===== src/rtl/adc_pkg.sv =====
// Shared encodings for the multi-lane ADC SPI protocol, used by both the
// controller (adc_manager) and the responder.
package adc_pkg;

    typedef enum logic [1:0] {
        CNV = 2'b00,
        REG = 2'b11
    } adc_mode_e;

    localparam logic [23:0] ADC_EXIT_FRAME     = 24'h001401;
    localparam logic [2:0]  ADC_ENTER_PREFIX   = 3'b101;
    localparam int          ADC_REG_FRAME_BITS = 24;
    localparam int          ADC_CNV_BITS       = 32;

endpackage


===== src/rtl/adc_spi_responder_if.sv =====
// SPI pins between the ADC controller (master) and the ADC or its responder model (slave).
interface adc_spi_responder_if #(
    parameter int NUM_SDI = 4
);
    logic               spi_csn;
    logic               spi_sck;
    logic               spi_sdo;
    logic [NUM_SDI-1:0] spi_sdi;

    modport master (output spi_csn, spi_sck, spi_sdo, input  spi_sdi);
    modport slave  (input  spi_csn, spi_sck, spi_sdo, output spi_sdi);
endinterface


===== src/rtl/adc_spi_edge_sync.sv =====
// Two-flop synchronizer for one asynchronous pin, with registered one-cycle
// rise/fall pulses derived from the synchronized level.
module adc_spi_edge_sync (
    input  logic aclk,
    input  logic areset,
    input  logic din,
    output logic q,
    output logic rise,
    output logic fall
);
    logic s1, s2, prev;

    // NOTE: all state here uses <= so every flop samples pre-edge values;
    // blocking assignments would collapse the chain into a single stage.
    always_ff @(posedge aclk) begin
        if (areset) begin
            // Preloading with the live pin level means a level held through
            // reset is never mistaken for an edge after release.
            s1   <= din;
            s2   <= din;
            prev <= din;
            rise <= 1'b0;
            fall <= 1'b0;
        end else begin
            s1   <= din;
            s2   <= s1;
            prev <= s2;
            rise <= s2 & ~prev;
            fall <= ~s2 & prev;
        end
    end

    assign q = s2;

endmodule


===== src/rtl/adc_spi_responder.sv =====
// ADC-side SPI responder: streams 32-bit conversion words on NUM_SDI lanes and
// decodes 24-bit register frames using the controller's mode rules.
module adc_spi_responder
    import adc_pkg::*;
#(
    parameter int NUM_SDI   = 4,
    parameter int REG_COUNT = 16
) (
    input  logic                    aclk,
    input  logic                    areset,
    adc_spi_responder_if.slave      spi,
    input  logic [31:0]             s_axis_tdata,
    input  logic                    s_axis_tvalid,
    output logic                    s_axis_tready,
    output logic                    reg_wr,
    output logic [14:0]             reg_addr,
    output logic [7:0]              reg_wdata,
    output logic [31:0]             status
);
    localparam int          AW          = (REG_COUNT > 1) ? $clog2(REG_COUNT) : 1;
    localparam logic [5:0]  FRAME_EDGES = 6'(ADC_REG_FRAME_BITS);
    localparam logic [14:0] REG_LIMIT   = 15'(REG_COUNT);

    logic csn_rise, csn_fall, sck_rise, sck_fall, sdo;

    adc_spi_edge_sync u_csn (.aclk(aclk), .areset(areset), .din(spi.spi_csn),
                             .q(), .rise(csn_rise), .fall(csn_fall));
    adc_spi_edge_sync u_sck (.aclk(aclk), .areset(areset), .din(spi.spi_sck),
                             .q(), .rise(sck_rise), .fall(sck_fall));
    adc_spi_edge_sync u_sdo (.aclk(aclk), .areset(areset), .din(spi.spi_sdo),
                             .q(sdo), .rise(), .fall());

    adc_mode_e                 mode, mode_next;
    logic                      in_reg, active, held;
    logic [5:0]                nedge;
    logic [23:0]               rx;
    logic [ADC_CNV_BITS-1:0]   tx, sample, pattern;
    logic [7:0]                underflow, rd_data;
    logic [6:0]                rd_shift;
    logic [NUM_SDI-1:0]        sdi;
    logic [7:0]                regs [REG_COUNT];
    logic                      frame_ok, is_enter, is_exit, is_write, wr_hit;

    // Frame-end decode; only a frame of exactly 24 rising edges is acted on.
    assign frame_ok = csn_rise && active && (nedge == FRAME_EDGES);
    assign is_enter = frame_ok && (rx[23:21] == ADC_ENTER_PREFIX);
    assign is_exit  = frame_ok && !is_enter && (rx == ADC_EXIT_FRAME);
    assign is_write = frame_ok && !is_enter && !rx[23];
    assign wr_hit   = rx[22:8] < REG_LIMIT;

    always_ff @(posedge aclk) begin
        if (areset) mode <= CNV;
        else        mode <= mode_next;
    end

    always_comb begin
        // NOTE: defaulting every always_comb output first keeps paths that
        // assign nothing from inferring a latch.
        mode_next = mode;
        if (is_enter)     mode_next = REG;
        else if (is_exit) mode_next = CNV;
    end

    always_comb begin
        in_reg        = (mode == REG);
        s_axis_tready = ~held;
        status        = {16'h0, underflow, 4'h0, held, active, mode};
    end

    // After the 16th rise rx[14:0] holds the read address.
    always_comb begin
        rd_data = '0;
        if (rx[14:0] < REG_LIMIT) rd_data = regs[rx[AW-1:0]];
    end

    always_ff @(posedge aclk) begin
        if (areset) begin
            active    <= 1'b0;
            nedge     <= '0;
            rx        <= '0;
            tx        <= '0;
            rd_shift  <= '0;
            sdi       <= '0;
            held      <= 1'b0;
            sample    <= '0;
            pattern   <= '0;
            underflow <= '0;
            reg_wr    <= 1'b0;
            reg_addr  <= '0;
            reg_wdata <= '0;
            // NOTE: the register file has defined power-on contents, so it is
            // cleared here like any other state rather than left to a RAM.
            for (int i = 0; i < REG_COUNT; i++) regs[i] <= '0;
        end else begin
            reg_wr <= 1'b0;
            if (s_axis_tvalid && !held) begin
                sample <= s_axis_tdata;
                held   <= 1'b1;
            end
            if (csn_rise) begin
                active <= 1'b0;
                sdi    <= '0;
                if (is_write) begin
                    reg_wr    <= 1'b1;
                    reg_addr  <= rx[22:8];
                    reg_wdata <= rx[7:0];
                    if (wr_hit) regs[rx[8 +: AW]] <= rx[7:0];
                end
            end else if (csn_fall) begin
                active   <= 1'b1;
                nedge    <= '0;
                rx       <= '0;
                rd_shift <= '0;
                if (in_reg) begin
                    sdi <= '0;
                end else if (held) begin
                    tx   <= sample;
                    sdi  <= sample[ADC_CNV_BITS-1 -: NUM_SDI];
                    held <= 1'b0;
                end else begin
                    tx      <= pattern;
                    sdi     <= pattern[ADC_CNV_BITS-1 -: NUM_SDI];
                    pattern <= pattern + 1'b1;
                    if (underflow != 8'hFF) underflow <= underflow + 1'b1;
                end
            end else if (active) begin
                if (sck_rise) begin
                    if (nedge < FRAME_EDGES) rx <= {rx[22:0], sdo};
                    if (nedge != 6'd63)      nedge <= nedge + 1'b1;
                end
                if (sck_fall) begin
                    if (!in_reg) begin
                        tx  <= tx << NUM_SDI;
                        sdi <= (tx << NUM_SDI) >> (ADC_CNV_BITS - NUM_SDI);
                    end else if (nedge == 6'd16) begin
                        rd_shift <= rx[15] ? rd_data[6:0] : 7'h0;
                        sdi      <= NUM_SDI'(rx[15] & rd_data[7]);
                    end else if (nedge > 6'd16 && nedge < FRAME_EDGES) begin
                        rd_shift <= {rd_shift[5:0], 1'b0};
                        sdi      <= NUM_SDI'(rd_shift[6]);
                    end else begin
                        sdi <= '0;
                    end
                end
            end
        end
    end

    assign spi.spi_sdi = sdi;

endmodule


===== src/flat_wrapper.sv =====
// flat-port wrapper written by rule: the top's interface ports become plain ports
module adc_spi_responder_flat import adc_pkg::*;
#(
    parameter int NUM_SDI   = 4,
    parameter int REG_COUNT = 16
)
  (aclk, areset, s_axis_tdata, s_axis_tvalid, s_axis_tready, reg_wr, reg_addr, reg_wdata, status, spi_spi_csn, spi_spi_sck, spi_spi_sdo, spi_spi_sdi);
  adc_spi_responder_if #(.NUM_SDI(NUM_SDI)) spi_i ();
  input  logic aclk;
  input  logic areset;
  input  logic [31:0] s_axis_tdata;
  input  logic s_axis_tvalid;
  output logic s_axis_tready;
  output logic reg_wr;
  output logic [14:0] reg_addr;
  output logic [7:0] reg_wdata;
  output logic [31:0] status;
  input wire logic [$bits(spi_i.spi_csn)-1:0] spi_spi_csn;
  input wire logic [$bits(spi_i.spi_sck)-1:0] spi_spi_sck;
  input wire logic [$bits(spi_i.spi_sdo)-1:0] spi_spi_sdo;
  output wire logic [$bits(spi_i.spi_sdi)-1:0] spi_spi_sdi;
  assign spi_i.spi_csn = spi_spi_csn;
  assign spi_i.spi_sck = spi_spi_sck;
  assign spi_i.spi_sdo = spi_spi_sdo;
  assign spi_spi_sdi = spi_i.spi_sdi;
  adc_spi_responder #(.NUM_SDI(NUM_SDI), .REG_COUNT(REG_COUNT)) u_core (.aclk(aclk), .areset(areset), .spi(spi_i), .s_axis_tdata(s_axis_tdata), .s_axis_tvalid(s_axis_tvalid), .s_axis_tready(s_axis_tready), .reg_wr(reg_wr), .reg_addr(reg_addr), .reg_wdata(reg_wdata), .status(status));
endmodule

===== config.mk =====
export PLATFORM = asap7
export DESIGN_NAME = adc_spi_responder_flat
export DESIGN_NICKNAME = d
export VERILOG_FILES = /design/src/rtl/adc_pkg.sv /design/src/rtl/adc_spi_responder_if.sv /design/src/rtl/adc_spi_edge_sync.sv /design/src/rtl/adc_spi_responder.sv /design/src/flat_wrapper.sv
export SDC_FILE = /design/constraint.sdc
export NUM_CORES = 1
export LEC_CHECK = 0
export ABC_AREA = 1
export BUFFER_PORTS_ARGS = -buffer_cell BUFx3_ASAP7_75t_R
export CELL_PAD_IN_SITES_DETAIL_PLACEMENT = 0
export CELL_PAD_IN_SITES_GLOBAL_PLACEMENT = 1
export CORE_MARGIN = 1
export CORE_UTILIZATION = 32
export CORNER = TC
export DETAILED_ROUTE_END_ITERATION = 8
export PLACE_DENSITY_LB_ADDON = 0.1
export SLEW_MARGIN = 20
export SYNTH_ARGS = -nofsm -noshare
export SYNTH_HDL_FRONTEND = slang
export SYNTH_SLANG_ARGS = --single-unit

===== constraint.sdc =====
# times in ps, capacitances in fF
create_clock -name aclk -period 305 [get_ports aclk]
set_input_delay 61 -clock aclk [delete_from_list [all_inputs] [get_ports aclk]]
set_output_delay 61 -clock aclk [all_outputs]
set_load 2 [all_outputs]

==> summary.md <==
| Metric | Value |
|---|---|
| Leakage power | 244 nW |
| Max-cap violations | 0 |
| Die Y | 28.6 um |
| Area of the mapped netlist | 226 um^2 |
| Row count | 98 |
| WHS Endpoint | u_core.u_sdo.s1 |
| CTS tree | done |
| Final net count | 1,877 |
| Max frequency | 3360 MHz |
| Vias | 15,500 |
| Latest clock arrival within the worst-skew pair | 92 ps |
| Reg2Reg Depth | 10 |
| # DRC | 0 |
| FF/Latch Area | 91.0 um^2 |
| Pwr Density | 10,400 nW/um^2 |
| Gate Count Post-Synth | 1,686 |
| Port bufs | 78 |
| Clock Path Buffers | 3 |
| Status | completed |
| Critical setup path kind | register to register |
| Vias in the first global route | 14,100 |
| Die area | 815 um^2 |
| Routed vias/inst | 7.38 |
| GR Util All Layers | 0.0858 |
| Final Hold Fails | 0 |
| Reg2Reg Setup Slack | 8 ps |
| Die X | 28.6 um |
| Final min period | 297 ps |
| # H-tree levels | 1 |
| Initial Util | 0.322 |
| Worst hold start | spi_spi_sdo |
| Crit Path Max Fanout | 8 |
| Post-DP HPWL | 4220 um |
| Root buf cell | BUFx8 |
| Worst Clk Skew | 10.2 ps |
| Slew Limit Fails | 0 |
| Post-synth ARST share | 0 |
| Total negative slack | 0 ps |
| Largest net degree at the start of global routing | 129 |
| Reg-to-Reg End | u_core.regs[8][5] |
| CTS buffer count | 20 |
| Final core utilization | 0.365 |
| Clk pin slew, worst setup/hold paths | 16 ps |
| Worst VDD drop | 0.00505 V |
| DR iter-0 viols | 224 |
| Top FF cell, synth | DFFHQNx1 |
| Setup crit end kind | register |
| Synth warn | 1 |
| WL M2 | 2590 um |
| Least-Margin Pin Slew | 235 ps |
| Share of cells above drive strength 1 | 0.294 |
| Max_slew headroom | 0.266 |
| Gr ovfl total | 0 |
| Worst Hold Class | input port to register |
| Post-Route WL | 5970 um |
| Footprint of the multi-input gates | 116 um^2 |
| Endpoints failing setup | 0 |
| RSZ-0062 raised after global routing | true |
| Placed Cells incl. Taps | 2,012 |
| WL/cell | 2.85 um |
| Period utilization | 0.975 |
| Worst hold stages | 3 |
| Synth Register Bits | 312 |
| # diodes | 0 |
| Sink Count | 312 |
| TritonRoute pass-1 iters | 4 |
| Avg Cell Area, Syn | 0.134 um^2 |
| Worst path required time | 374 ps |
| Detail Route Antenna Nets | 0 |
| Routed wl M3 | 3030 um |
| Post-route insts no fill | 2,097 |
| Data arrival time of the worst path | 366 ps |
| Core Area | 702 um^2 |
| Placer Congestion | 0.562 |
| Register area share after synthesis | 0.403 |
| Wire length of the first global-routing pass | 8720 um |
| Wire length on M4 | 243 um |
| Pwr Total | 2.65 mW |
| Area delta synth->final | 13.5% |
| FF-to-FF Start | u_core.rx[18] |
| Yosys cell types | 36 |
| Crit path launch type | register |
| Filler instances | 3,405 |
| I/O pin count | 99 |
[final cells by class]
cell class	count	area share
clock buffers	30	0.0317
clock inverters	4	0.00142
inverters	167	0.0305
multi-input cells	1066	0.454
flip-flops and latches	312	0.356
well taps	246	0.0280
tie cells	20	0.00342
repair buffers	252	0.0956
[sequential cells by signal (all words and copies together), names as in the netlist, 4 cells and up, named ones only]
name	cells
u_core.reg_wdata	8
u_core.rx	24
u_core.reg_addr	15
u_core.rd_shift	7
u_core.nedge	6
u_core.regs	128
u_core.underflow	8
u_core.tx	28
u_core.spi.spi_sdi	4
u_core.sample	32
u_core.pattern	32
[how the worst max path moves through the flow]
stage	slack (ps)	start	to
finish	8	u_core.rx[18]	u_core.regs[8][5]
global route	-0.5	u_core.rx[18]	u_core.regs[8][3]
CTS	1	u_core.held	s_axis_tready
detailed placement	-5	u_core.u_csn.rise	u_core.underflow[5]
global placement	-0.6	u_core.u_csn.rise	u_core.underflow[5]
floorplan	17	u_core.pattern[2]	u_core.pattern[18]
[cells by family (layout without fill, tap and decap cells)]
group                  count (synthesis)  after routing  synth area share
AO/OA/AOI/OAI                        653            653             0.315
XOR/XNOR                               6              6           0.00427
buffers and inverters                307            453            0.0820
flip-flops                           312            312             0.403
other                                  1             20          0.000194
AND/OR/NAND/NOR                      407            407             0.195
[critical path, stage by stage, from the launching register on]
cell	delay, ps
DFFHQNx1	55
AND4x1	24
NAND2x1	24
NOR2x2	24
NAND2x2	32
BUFx6f	28
NOR2x2	13
INVx2	12
OAI21x1	12
BUFx6f	30
OAI22x1	14
[cells in the mapped netlist (9+ instances only)]
master	instances	area share
DFFHQNx1	312	0.40
AO21x1	214	0.083
INVx1	148	0.029
NAND2x1	128	0.050
OAI21x1	123	0.064
BUFx2	122	0.039
OA211x2	86	0.044
OA21x2	82	0.037
NAND3x1	75	0.053
AOI21x1	74	0.038
NOR2x1	70	0.027
OAI22x1	68	0.044
AND3x1	43	0.017
AND2x2	31	0.012
AND4x1	14	0.0063
INVx2	14	0.0036
BUFx3	11	0.0043
NAND2x2	9	0.0058
NOR3x1	9	0.0064
[metrics by stage]
stage / hold WS (ps) / area [um^2] / setup WS (ps)
after floorplan: 49.0 / 226 / 17.2
after global placement: 50.4 / 243 / -0.572
after detailed placement: 51.0 / 243 / -4.98
after CTS: 2.02 / 255 / 1.43
after global routing: 2.66 / 256 / -0.526
final: 7.18 / 256 / 7.53
[cell usage in the layout (no fill, tap or decap), drive strengths merged]
| cell | instances |
|---|---|
| AOI21 | 74 |
| NAND2 | 137 |
| OAI21 | 123 |
| OA21 | 82 |
| DFFHQN | 312 |
| AO21 | 214 |
| AND2 | 32 |
| OA211 | 86 |
| AOI211 | 3 |
| NOR3 | 10 |
| INV | 171 |
| AND3 | 44 |
| XOR2 | 6 |
| BUF | 282 |
| OR4 | 5 |
| OR5 | 1 |
| AOI221 | 3 |
| NOR2 | 77 |
| OAI22 | 68 |
| AND4 | 14 |
| TIELO | 20 |
| OR3 | 6 |
| OR2 | 3 |
| NAND3 | 78 |
[where the power goes]
part	internal (mW)	switching (mW)	total [mW]
sequential	1.25	0.0225	1.28
combinational	0.141	0.208	0.349
clock	0.566	0.460	1.03
total	1.96	0.691	2.65
[what timing repair did]
action / 4_1_cts / 5_1_grt
gates resized for setup: 7 / 4
pin swaps: 0 / 5
endpoints found under the setup margin: 8 / 31
setup buffers: 7 / 3
hold buffers: 39 / 0
endpoints found under the hold margin: 37 / 0
gates cloned: 2 / 0
[routing by layer]
metal  share of wire  GRT usage  vias up
M7                 0          0        -
M6                 0          0        0
M5             0.019     0.0118        0
M4             0.041     0.0124       97
M3              0.51      0.182      490
M2              0.43      0.208     8844
M1                 -          -     6037
Power figures use the tool's default switching activity.
